==> config.mk <==
export PLATFORM = asap7
export DESIGN_NAME = cpu_phase_sequencer
export DESIGN_NICKNAME = d
export VERILOG_FILES = /design/src/rtl/cpu_phase_sequencer.sv
export SDC_FILE = /design/constraint.sdc
export NUM_CORES = 1
export LEC_CHECK = 0
export ABC_AREA = 0
export BUFFER_PORTS_ARGS = -buffer_cell BUFx2_ASAP7_75t_R
export CORE_MARGIN = 2
export CORE_UTILIZATION = 45
export CORNER = TC
export CTS_CLUSTER_SIZE = 30
export DETAILED_ROUTE_END_ITERATION = 6
export HOLD_SLACK_MARGIN = 2.0
export PLACE_DENSITY = 0.68
export SYNTH_ARGS = -nofsm -noshare
export SYNTH_HDL_FRONTEND = slang
export SYNTH_SLANG_ARGS = --single-unit
==> constraint.sdc <==
# times in ps, capacitances in fF
create_clock -name CLK -period 720 [get_ports CLK]
set_input_delay 108 -clock CLK [delete_from_list [all_inputs] [get_ports CLK]]
set_output_delay 108 -clock CLK [all_outputs]
set_load 2 [all_outputs]
==> src/rtl/cpu_phase_sequencer.sv <==
// cpu_phase_sequencer: instruction-cycle sequencer for the 16-bit CPU.
// Produces one-hot FETCH/EXEC1/EXEC2 phase strobes, handles the instruction
// RAM ready handshake with a fetch timeout, STP halt, run/single-step debug
// control, a PC breakpoint, and saturating cycle/retired-instruction counters.
module cpu_phase_sequencer #(
    parameter int CNT_W   = 32,
    parameter int TIMEOUT = 15
) (
    input  logic             CLK,
    input  logic             RSTn,
    input  logic             RUN,
    input  logic             STEP,
    input  logic             E2,
    input  logic             STP,
    input  logic             MEM_READY,
    input  logic [15:0]      PC,
    input  logic [15:0]      BP_ADDR,
    input  logic             BP_EN,
    output logic             FETCH,
    output logic             EXEC1,
    output logic             EXEC2,
    output logic             IR_LOAD,
    output logic             HALTED,
    output logic             FAULT,
    output logic             BP_HIT,
    output logic [CNT_W-1:0] CYCLE_CNT,
    output logic [CNT_W-1:0] INSTR_CNT
);

    typedef enum logic [2:0] {
        S_IDLE,
        S_FETCH,
        S_EXEC1,
        S_EXEC2,
        S_DISPATCH,
        S_HALT,
        S_ERR
    } state_t;

    localparam logic [7:0]       TIMEOUT_W = 8'(TIMEOUT);
    localparam logic [7:0]       WAIT_ONE  = 8'd1;
    localparam logic [CNT_W-1:0] CNT_ONE   = {{(CNT_W-1){1'b0}}, 1'b1};
    localparam logic [CNT_W-1:0] CNT_MAX   = {CNT_W{1'b1}};

    state_t           state_q, state_d;
    logic [7:0]       wait_q, wait_d;
    logic             bp_skip_q, bp_skip_d;
    logic             bp_hit_q, bp_hit_d;
    logic             step_q;
    logic             step_rise;
    logic             fetch_q, fetch_d;
    logic             exec1_q, exec1_d;
    logic             exec2_q, exec2_d;
    logic             halted_q, halted_d;
    logic             fault_q, fault_d;
    logic [CNT_W-1:0] cycle_q, cycle_d;
    logic [CNT_W-1:0] instr_q, instr_d;
    logic             retire;
    logic             active;

    // Next-state, handshake bookkeeping, registered strobe decodes and counters.
    always_comb begin
        state_d   = state_q;
        wait_d    = wait_q;
        bp_skip_d = bp_skip_q;
        bp_hit_d  = bp_hit_q;
        retire    = 1'b0;
        step_rise = STEP & ~step_q;

        case (state_q)
            S_IDLE: begin
                if (RUN || step_rise) begin
                    state_d   = S_FETCH;
                    bp_skip_d = 1'b1;
                    bp_hit_d  = 1'b0;
                end
            end
            S_FETCH: begin
                if (MEM_READY) begin
                    state_d   = S_EXEC1;
                    wait_d    = '0;
                    bp_skip_d = 1'b0;
                end else begin
                    wait_d = wait_q + WAIT_ONE;
                    if (wait_d == TIMEOUT_W) begin
                        state_d = S_ERR;
                    end
                end
            end
            S_EXEC1: begin
                if (STP) begin
                    state_d = S_HALT;
                    retire  = 1'b1;
                end else if (E2) begin
                    state_d = S_EXEC2;
                end else begin
                    state_d = S_DISPATCH;
                    retire  = 1'b1;
                end
            end
            S_EXEC2: begin
                state_d = S_DISPATCH;
                retire  = 1'b1;
            end
            S_DISPATCH: begin
                if (BP_EN && (PC == BP_ADDR) && !bp_skip_q) begin
                    state_d  = S_IDLE;
                    bp_hit_d = 1'b1;
                end else if (RUN) begin
                    state_d = S_FETCH;
                end else begin
                    state_d = S_IDLE;
                end
            end
            S_HALT:  state_d = S_HALT;
            S_ERR:   state_d = S_ERR;
            default: state_d = S_IDLE;
        endcase

        fetch_d  = (state_d == S_FETCH);
        exec1_d  = (state_d == S_EXEC1);
        exec2_d  = (state_d == S_EXEC2);
        halted_d = (state_d == S_HALT);
        fault_d  = (state_d == S_ERR);

        active = (state_q == S_FETCH) || (state_q == S_EXEC1) ||
                 (state_q == S_EXEC2) || (state_q == S_DISPATCH);

        cycle_d = cycle_q;
        if (active && (cycle_q != CNT_MAX)) begin
            cycle_d = cycle_q + CNT_ONE;
        end

        instr_d = instr_q;
        if (retire && (instr_q != CNT_MAX)) begin
            instr_d = instr_q + CNT_ONE;
        end
    end

    // State, bookkeeping and output registers; reset returns everything to idle.
    always_ff @(posedge CLK or negedge RSTn) begin
        if (!RSTn) begin
            state_q   <= S_IDLE;
            wait_q    <= '0;
            bp_skip_q <= 1'b0;
            bp_hit_q  <= 1'b0;
            step_q    <= 1'b0;
            fetch_q   <= 1'b0;
            exec1_q   <= 1'b0;
            exec2_q   <= 1'b0;
            halted_q  <= 1'b0;
            fault_q   <= 1'b0;
            cycle_q   <= '0;
            instr_q   <= '0;
        end else begin
            state_q   <= state_d;
            wait_q    <= wait_d;
            bp_skip_q <= bp_skip_d;
            bp_hit_q  <= bp_hit_d;
            step_q    <= STEP;
            fetch_q   <= fetch_d;
            exec1_q   <= exec1_d;
            exec2_q   <= exec2_d;
            halted_q  <= halted_d;
            fault_q   <= fault_d;
            cycle_q   <= cycle_d;
            instr_q   <= instr_d;
        end
    end

    assign FETCH     = fetch_q;
    assign EXEC1     = exec1_q;
    assign EXEC2     = exec2_q;
    assign IR_LOAD   = fetch_q & MEM_READY;
    assign HALTED    = halted_q;
    assign FAULT     = fault_q;
    assign BP_HIT    = bp_hit_q;
    assign CYCLE_CNT = cycle_q;
    assign INSTR_CNT = instr_q;

endmodule

# --- After elaboration in Yosys (flattened, before gate mapping) ---
# Cells that the tools add are included.
totals:
  regBits: 83
  latch_bits: 0
  ram_bits: 0
  romBits: 0
  word_cells: 68
  n_memories: 0
classes:
  addsub: 3
  n_mul: 0
  div: 0
  order_cmp: 0
  eq_ne: 18
  shift: 0
  mux: 18
  bitwise_logic: 3
  reduce_logical: 14
op_table:
  columns: ["cell", "count"]
  rows:
  - ["adder 32 x 1 -> 32 bit, second input constant", 2]
  - ["!= test 32 bit, second input constant", 2]
  - ["case mux 3 bit (7 select lines)", 1]
  - ["== test 16 bit", 1]
  - ["== test 3 bit, second input constant", 5]
  - ["2-to-1 mux 3 bit", 5]
  - ["== test 3 x 2 -> 1 bit, second input constant", 4]
  - ["adder 8 x 1 -> 8 bit, second input constant", 1]
  - ["== test 8 x 4 -> 1 bit, second input constant", 1]
  - ["2-to-1 mux 1 bit", 8]
  - ["2-to-1 mux 8 bit", 1]
  - ["== test 3 x 1 -> 1 bit, second input constant", 2]
  - ["!= test 2 bit, second input constant", 3]
  - ["case mux 1 bit (2 select lines)", 3]
  - ["AND reduction 3 bit", 2]
  - ["logical AND 1 bit", 4]
  - ["logical OR 1 bit", 4]
  - ["nonzero test 2 bit", 2]
  - ["logical NOT 3 bit", 1]
  - ["AND 1 bit", 2]
  - ["logical NOT 1 bit", 1]
  - ["NOT 1 bit", 1]

# --- Depth between registers and ports, before layout ---
# Gate-level depths: netlist of run 1.
depth:
  depth_word: 6
  ltp_mapped: 8

# --- Worst setup path after synthesis of run 1 ---
# OpenSTA, ideal clock, no wires.
synth_path:
  path_kind: "register -> register"
  start: "reg instr_q[1], in the netlist INSTR_CNT[1]"
  end: "reg instr_q[20], in the netlist INSTR_CNT[20]"
  t_arrival_ps: 347.1
  t_required_ps: 693.2
  setup_slack_ps: 346.1
  path_stages_with_launch: 9
  synth_period_minus_slack_ps: 373.9
  cell_sequence: "DFFASRHQNx1 OR4x1 OR5x1 BUFx3 OR5x1 NAND2x2 BUFx6f OR3x1 XNOR2x1"
synth_between:
  elab_chain_cells: 2
  elab_cells_between_ends: 3
synth_lines:
  columns: ["item", "line", "rtl"]
  rows:
  - ["from (decl)", "57", "logic [CNT_W-1:0] instr_q, instr_d;"]
  - ["from (signal assigned)", "167", "instr_q <= instr_d;"]
  - ["branches (longest 2 deep; another with adder 32 x 1 -> 32 bit)", null, null]
# Several ways; the timed one is not identified.
# A chain may end at the register's enable or synchronous reset.

# --- Worst setup path in the final report of run 1 ---
layout_path:
  start: "reg instr_q[1], in the netlist INSTR_CNT[1]"
  end: "reg instr_q[7], in the netlist INSTR_CNT[7]"
# The elaborated chain is that of the path after synthesis.

==> results.md, run 1 <==
* Status: finished clean
* F_max at 2469 MHz
* Area occupied by multi-input gates at 30.40 um2
* Min-delay worst type: in2reg
* GRT Resource Usage Total at 0.06313
* Die width at 16.17 um
* Routed length per instance at 1.855 um
* Non-filler cells, final at 737
* Total leakage power at 60.91 nW
* Die area at 261.4 um2
* Hpwl dp at 1.083 mm
* Global-route wire length before repair at 2.160 mm
* Routed wire length at 1.367 mm
* Final net count at 684
* Largest net degree at the start of global routing at 51
* Slew at the pin with the worst max-slew slack at 170.0 ps
* Setup CP Type: reg2reg
* Share of post-route cells with drive strength above 1 at 0.3359
* Psw at 0.1451 mW
* Crit share post-route at 0.5625
* Root Buffer: BUFx4
* Initial Utilization at 0.4637
* Critical path data required time at 768 ps
* Total gr overflow at 0
* Maximum capacitance violations at 0
* Pint at 0.2384 mW
* Switching Share at 0.3783
* Post-CTS sizing at 0
* Post-synth ARST share at 1.000
* Largest area contributor in the netlist: DFFASRHQNx1
* Post-route ant nets at 0
* Worst skew pair latency at 65 ps
* P&R area growth vs syn at 23.17%
* Num CTS Buffers at 9
* Gate count after technology mapping at 450
* Time the worst path needs with I/O delays and setup at 405.0 ps
* Max-slew violation count at 0
* Sequential share of power at 0.380
* TritonCTS clock tree: built
* Vias in the first global route at 4362
* Top_reg_cell synth: DFFASRHQNx1
* Synthesized area per cell at 0.1481 um2
* Vias at 4645
* Worst vdd ir at 1.340 mV
* Post-synthesis sequential area ratio at 0.4722
* Combinational share of power at 0.371
* Setup Buffers After CTS at 0
* CORE AREA at 143.7 um2
* Post-synthesis cell type count at 33
* CTS clock-pin slew for the worst setup and hold paths at 24 ps
* Final-report hold violation count at 0
* I/O pins at 111
* Worst setup EP type: flip-flop
* Post-Place Cells at 721
* CTS sink cnt at 83
* Htree depth at 3
* Unrepaired setup endpoints after global routing: no
* Initial DRC Count at 181
* DR DRC count at 0
* Max Buffers Root-to-Sink at 2
* Clock power frac at 0.249
* Relative slew margins at 0.4687
* Fill cells at 805
* Via/cell ratio at 6.303
* Die height at 16.17 um
* Setup TNS at 0 ps
* Cts hold-fix bufs at 0
* Hold Path Cell Cnt at 1
* CP arrival at 453 ps
* Ys Warns at 1
* Synthesized cell area at 66.63 um2
* Row cnt at 44
* IO buf count at 110
* Routability cong. at 0.5913
* Final setup vio count at 0
* N_diodes at 0
* CP Launch Type: flip-flop
* PwrDens at 4673 nW/um2
* Flip-flop and latch area at 31.46 um2
* Post-synth top area share at 0.4722
* Worst-case reg-to-reg path depth at 6
* 1st-pass router iterations at 3
* Critical path peak fanout at 19
* Area contributors post-synth: DFFASRHQNx1, XNOR2x2, INVx1
* Layout Skew at 5.162 ps
* Post-synthesis register bit count at 83
-- state kept, by name, indices dropped and copies added, names as in the netlist --
name	cells
FAULT	1
state_q	3
bp_skip_q	1
HALTED	1
BP_HIT	1
FETCH	1
CYCLE_CNT	32
wait_q	8
INSTR_CNT	32
step_q	1
EXEC2	1
EXEC1	1
-- final timing paths --
path,from,endpoint,slack [ps]
max,INSTR_CNT[1],INSTR_CNT[7],315
min,STEP,step_q,46
max reg2reg,INSTR_CNT[1],INSTR_CNT[7],315
min reg2reg,BP_HIT,BP_HIT,56
max in group asynchronous,RSTn,CYCLE_CNT[31],503
min in group asynchronous,RSTn,CYCLE_CNT[16],63
-- layer usage --
metal	track usage	vias to the layer above	wire length, um
M7	0	-	0
M6	0	0	0
M5	0.02323	2	53
M4	0.02802	60	147
M3	0.1173	270	614
M2	0.1421	2555	551
M1	-	1758	-
-- cells in the final DEF, fill, tap and decap left out --
cell type    Yosys  final
OAI22x1          4      4
XOR2x2           4      4
BUFx8            0      3
OAI21x1         11     11
BUFx10           0      2
OA21x2           7      7
BUFx2            7    110
AND3x1          11     11
NOR3x1           3      3
NAND2x1         15     15
AO211x2          1      1
OR3x1           39     39
AOI21x1          5      5
INVx1           89     89
OA31x2           1      1
NOR2x1          21     21
AND2x2          13     13
INVx4            0      1
OA222x2          1      1
AO32x1           2      2
AO22x1           4      4
AO21x1          13     13
AOI211x1         1      1
BUFx4            0      9
OA211x2          1      1
TIEHIx1          1     83
DFFASRHQNx1     83     83
OR2x2           12     12
AND4x1           5      5
NAND2x2          1      1
XNOR2x2         50     50
INVx3            0      1
AND5x1           2      2
OR5x1            6      6
BUFx3            2      1
OR4x1           27     27
XNOR2x1          7      7
-- per-stage QoR --
stage	total power, mW	hold slack (ps)	cell area [um2]	util	setup WS, ps
3_3_place_gp	0.2898	56.75	80.06	0.5571	329.7
5_1_grt	0.3985	40.76	82.07	0.5711	309.8
4_1_cts	0.3864	43.16	82.07	0.5711	319.5
2_1_floorplan	0.2641	54.76	70.22	-	346.1
6_report	0.3835	45.92	82.07	0.5711	315.0
3_5_place_dp	0.2916	57.73	80.06	0.5571	324.5
-- critical path, stage by stage, from the launching register on --
cell	delay, ps
DFFASRHQNx1	75
OR4x1	54
OR5x1	75
OR5x1	67
NAND2x2	46
OR5x1	42
XNOR2x2	24
-- cell type report --
class                   instances  share of cell area
clock buffers                  14             0.02256
clock inverters                 2            0.001954
inverters                      89             0.04743
well taps                      88             0.03127
tie cells                      83             0.04424
flip-flops and latches         83              0.3834
multi-input cells             267              0.3704
repair buffers                111             0.09877
-- power by group through the flow --
stage | clock network (mW) | logic [mW] | registers, mW
floorplan | 0 | 0.125 | 0.139
global placement | 0 | 0.141 | 0.148
detailed placement | 0 | 0.143 | 0.149
CTS | 0.0972 | 0.143 | 0.146
global route | 0.101 | 0.150 | 0.148
finish | 0.0955 | 0.142 | 0.146
-- kinds of logic (layout without fill, tap and decap cells) --
logic type / Yosys count / after routing / synth area share
compound gates: 51 / 51 / 0.08972
other cells: 1 / 83 / 0.0006565
xor+xnor: 61 / 61 / 0.1484
flops: 83 / 83 / 0.4722
buf+inv: 99 / 216 / 0.07090
simple gates: 155 / 155 / 0.2182
-- cell usage after synthesis (3+ instances only) --
cell type    count
OR4x1           27
OAI21x1         11
AND4x1           5
OR3x1           39
NAND2x1         15
OA21x2           7
OAI22x1          4
DFFASRHQNx1     83
AO22x1           4
OR2x2           12
AND2x2          13
AND3x1          11
NOR3x1           3
XNOR2x2         50
INVx1           89
OR5x1            6
AO21x1          13
BUFx2            7
XNOR2x1          7
XOR2x2           4
NOR2x1          21
AOI21x1          5
No activity file was read; power rests on OpenSTA's default activity.
==> inputs of run 2 (changes only) <==
Clock period 720 ps to 420 ps, I/O delays scaled along.
==> run 2 against run 1 <==
Compared with the run above: sequential power grew 65%; global-route usage about the same; critical endpoint is now INSTR_CNT[30]; largest power group is now combinational logic; critical path type unchanged; largest cell class unchanged; sequential cell count stayed put; via count shrank 0.26%; sequential share of layout area decreased by 0.18 points; critical path depth grew 1.
==> results.md, run 2 (synthesis gave the netlist of run 1 again) <==
* DR DRC count at 0
* F_max at 2591 MHz
* Pint at 0.4138 mW
* Row cnt at 44
* Unrepaired setup endpoints after global routing: no
* Worst vdd ir at 2.198 mV
* Layout Skew at 3.874 ps
* Initial DRC Count at 113
* Final-report hold violation count at 0
* Global-route wire length before repair at 2.144 mm
* P&R area growth vs syn at 23.76%
* Commonest non-fill, non-tap cell in the layout: BUFx2
* TritonCTS clock tree: built
* N_diodes at 0
* CTS sink cnt at 83
* Critical path data required time at 467 ps
* Final net count at 689
* Max-slew violation count at 0
* Psw at 0.2436 mW
* Critical path peak fanout at 7
* Vias at 4633
* Most frequent cells in the layout: BUFx2, INVx1, DFFASRHQNx1, TIEHIx1, XNOR2x2
* Root Buffer: BUFx4
* Status: finished clean
* M4 WL post-DR at 141 um
* Slew at the pin with the worst max-slew slack at 169.6 ps
* Setup CP Type: reg2reg
* WHS at 15.28 ps
* Min-delay worst type: in2async
* Routed length per instance at 1.815 um
* CTS clock-pin slew for the worst setup and hold paths at 24 ps
* M2 WL at 548 um
* Post-route ant nets at 0
* Hpwl dp at 1.072 mm
* Setup TNS at 0 ps
* Crit share post-route at 0.9190
* IO buf count at 110
* Share of post-route cells with drive strength above 1 at 0.3400
* Htree depth at 3
* Post-CTS sizing at 0
* Vias in the first global route at 4275
* Routability cong. at 0.5924
* Initial Utilization at 0.4637
* Worst skew pair latency at 64 ps
* 1st-pass router iterations at 4
* Routed wire length at 1.345 mm
* GRT Resource Usage Total at 0.06264
* Clock power frac at 0.242
* Largest net degree at the start of global routing at 84
* CP arrival at 433 ps
* PwrDens at 7973 nW/um2
* Total gr overflow at 0
* DR WL M3 at 613 um
* Setup Buffers After CTS at 0
* Combinational share of power at 0.392
* Die area at 261.4 um2
* Pwr Total at 0.6575 mW
* Time the worst path needs with I/O delays and setup at 386.0 ps
* Die height at 16.17 um
* Max Buffers Root-to-Sink at 2
* Switching Share at 0.3705
* Relative slew margins at 0.4699
* I/O pins at 111
* Cts hold-fix bufs at 1
* Die width at 16.17 um
* Final setup vio count at 0
* Via/cell ratio at 6.252
* Worst setup EP type: flip-flop
* CORE AREA at 143.7 um2
* Total leakage power at 61.56 nW
* CP Launch Type: flip-flop
* Sequential share of power at 0.367
* Maximum capacitance violations at 0
* Num CTS Buffers at 9
## run 2: cell count changes in the layout (fill, tap and decap cells not counted)
cell    previous run  this run
BUFx2            110       112
BUFx3              1         4
BUFx6f             0         1
INVx3              1         0
INVx4              1         0
## run 2: per-layer routing
metal  track usage  share of wire
M2          0.1434           0.41
M3          0.1148           0.46
M4         0.03100           0.10
M5         0.01907          0.032
M6               0              0
M7               0              0
## run 2: power by group through the flow
stage	clock (mW)	sequential (mW)	combinational (mW)
finish	0.159	0.241	0.257
global route	0.169	0.244	0.272
CTS	0.161	0.241	0.260
detailed placement	0	0.247	0.258
global placement	0	0.246	0.257
floorplan	0	0.238	0.214
## run 2: worst paths after layout
path | startpoint | end | slack (ps) | cells after the start
setup reg to reg | INSTR_CNT[1] | INSTR_CNT[30] | 34 | 7
hold / removal | RSTn | CYCLE_CNT[17] | 15 | 2
hold reg to reg | BP_HIT | BP_HIT | 56 | 1
setup / recovery | INSTR_CNT[1] | INSTR_CNT[30] | 34 | 7
max in group asynchronous | RSTn | wait_q[2] | 348 | 2
min in group CLK | STEP | step_q | 18 | 2
## run 2: final cells by class
type | instances | area [um2]
clock buffer | 15 | 1.925
multi-input combinational | 267 | 30.40
fill | 797 | 61.24
inverter | 89 | 3.893
sequential | 83 | 31.46
timing repair buffer | 116 | 8.588
tie | 83 | 3.630
tap | 88 | 2.566
## run 2: worst max-delay path, cell delays in order (launching register included)
cell         delay [ps]
DFFASRHQNx1          76
OR4x1                55
OR5x1                54
BUFx3                28
OR3x1                33
OR3x1                50
OR3x1                41
XNOR2x2              31
## run 2: stage by stage
stage               setup slack, ps    util  cell area [um2]  cells
floorplan                     46.10       -            70.22    532
global route                  24.79  0.5739            82.46    741
detailed placement            39.45  0.5600            80.47    725
finish                        34.02  0.5739            82.46    741
global placement              50.06  0.5600            80.47    725
CTS                           35.21  0.5739            82.46    741
==> inputs of run 3 (changes only) <==
Settings changed: PLACE_DENSITY 0.68 to 0.78.
==> run 3 against run 2 <==
Compared with the run above: sequential share of layout area is 0.22 points higher; register-to-register slack improved by 8 ps; non-clock buffer count decreased by 2; count of clock-buffer cells in the layout down 1; die area stayed put; clock power decreased by 11%; combinational power down 4%; clock skew rose by 0.55 ps; total power is 3.2% lower; sequential cell count unchanged; critical path type unchanged; fmax up 2.1%; worst setup slack better by 8.0 ps.
==> results.md, run 3 (synthesis gave the netlist of run 1 again) <==
* Post-route ant nets at 0
* Finished Core Util at 0.5705
* Routed length per instance at 1.893 um
* CORE AREA at 143.7 um2
* F_max at 2645 MHz
* GRT Resource Usage Total at 0.06515
* Share of post-route cells with drive strength above 1 at 0.3379
* Vias at 4636
* Non-filler cells, final at 739
* Initial DRC Count at 113
* Clock power frac at 0.221
* Max Buffers Root-to-Sink at 2
* Hpwl dp at 1.123 mm
* CTS clock-pin slew for the worst setup and hold paths at 23 ps
* Routed wire length at 1.399 mm
* Via/cell ratio at 6.273
* Worst skew pair latency at 64 ps
* Worst setup EP type: flip-flop
* IO buf count at 110
* Root Buffer: BUFx4
* Setup TNS at 0 ps
* 1st-pass router iterations at 4
* Critical path data required time at 466 ps
* CP Launch Type: flip-flop
* N_diodes at 0
* Final setup vio count at 0
* Die height at 16.17 um
* WHS at 18.40 ps
* Total leakage power at 60.81 nW
* Combinational share of power at 0.390
* Post-Place Cells at 723
* Critical path peak fanout at 19
* Maximum capacitance violations at 0
* Final net count at 687
* Psw at 0.2440 mW
* Crit share post-route at 0.9000
* Vias in the first global route at 4424
* Final WS setup at 41.99 ps
* Sequential share of power at 0.389
* Global-route wire length before repair at 2.250 mm
* Unrepaired setup endpoints after global routing: no
* Die width at 16.17 um
* P&R area growth vs syn at 23.04%
* CP arrival at 424 ps
* Total gr overflow at 0
* Num CTS Buffers at 9
* PwrDens at 7763 nW/um2
* CTS sink cnt at 83
* Pint at 0.3924 mW
* Initial Utilization at 0.4637
* Max-slew violation count at 0
* Min-delay worst type: in2reg
* Most frequent cells in the layout: BUFx2, INVx1, DFFASRHQNx1, TIEHIx1, XNOR2x2
* Routability cong. at 0.5892
* Layout Skew at 4.423 ps
* Relative slew margins at 0.4485
* Slew at the pin with the worst max-slew slack at 176.5 ps
* DR DRC count at 0
* Row cnt at 44
* Time the worst path needs with I/O delays and setup at 378.0 ps
* Worst vdd ir at 2.162 mV
* Switching Share at 0.3834
* Htree depth at 3
* TritonCTS clock tree: built
* Setup CP Type: reg2reg
* Commonest non-fill, non-tap cell in the layout: BUFx2
* Post-CTS sizing at 0
* Pre-CTS WS at 49.00 ps
* Largest net degree at the start of global routing at 48
* I/O pins at 111
* Status: finished clean
* Final-report hold violation count at 0
* Die area at 261.4 um2
## run 3: cell count changes in the layout (fill, tap and decap cells not counted)
cell / before / now
BUFx3: 4 / 2
BUFx2: 112 / 114
INVx3: 0 / 1
BUFx8: 3 / 0
## run 3: layout make-up
type                    instances  area, um2
clock buffers                  14      1.545
clock inverters                 1    0.07290
fillers                       710      61.72
inverters                      89      3.893
multi-input cells             267      30.40
flip-flops and latches         83      31.46
well taps                      88      2.566
tie cells                      83      3.630
repair buffers                114      8.413
## run 3: critical path: stages, from the launching register on
cell	delay [ps]
DFFASRHQNx1	74
OR4x1	54
OR5x1	57
OR5x1	62
NAND2x2	46
OR5x1	41
XNOR2x2	24
## run 3: timing repair
action | CTS | global route
endpoints found under the hold margin | 1 | 0
hold buffers | 1 | 0
setup buffers | 0 | 0
## run 3: path summary, 6_finish.rpt
path | cells past startpoint | slack, ps | to | start
worst max register to register | 6 | 42 | INSTR_CNT[7] | INSTR_CNT[1]
worst min-delay path | 2 | 18 | step_q | STEP
max in group asynchronous | 2 | 268 | CYCLE_CNT[25] | RSTn
worst min register to register | 1 | 57 | BP_HIT | BP_HIT
worst max-delay path | 6 | 42 | INSTR_CNT[7] | INSTR_CNT[1]
min in group asynchronous | 1 | 24 | INSTR_CNT[19] | RSTn
## run 3: power groups by stage
stage / Clock, mW / Combinational [mW] / Sequential [mW]
6_report: 0.141 / 0.248 / 0.247
5_1_grt: 0.150 / 0.262 / 0.251
4_1_cts: 0.143 / 0.250 / 0.247
3_5_place_dp: 0 / 0.249 / 0.253
3_3_place_gp: 0 / 0.246 / 0.251
2_1_floorplan: 0 / 0.214 / 0.238
## run 3: routing by layer
layer	vias up	GRT usage	routed length, um
M6	0	0	0
M4	52	0.03011	153
M3	290	0.1257	660
M1	1765	-	-
M7	-	0	0
M5	0	0.01569	39
M2	2529	0.1473	546
## run 3: per-stage QoR
stage | cell area [um2] | total power [mW]
final | 81.98 | 0.6364
after global routing | 81.98 | 0.6628
after CTS | 81.98 | 0.6403
after detailed placement | 80.29 | 0.5014
after global placement | 80.29 | 0.4974
after floorplan | 70.22 | 0.4527
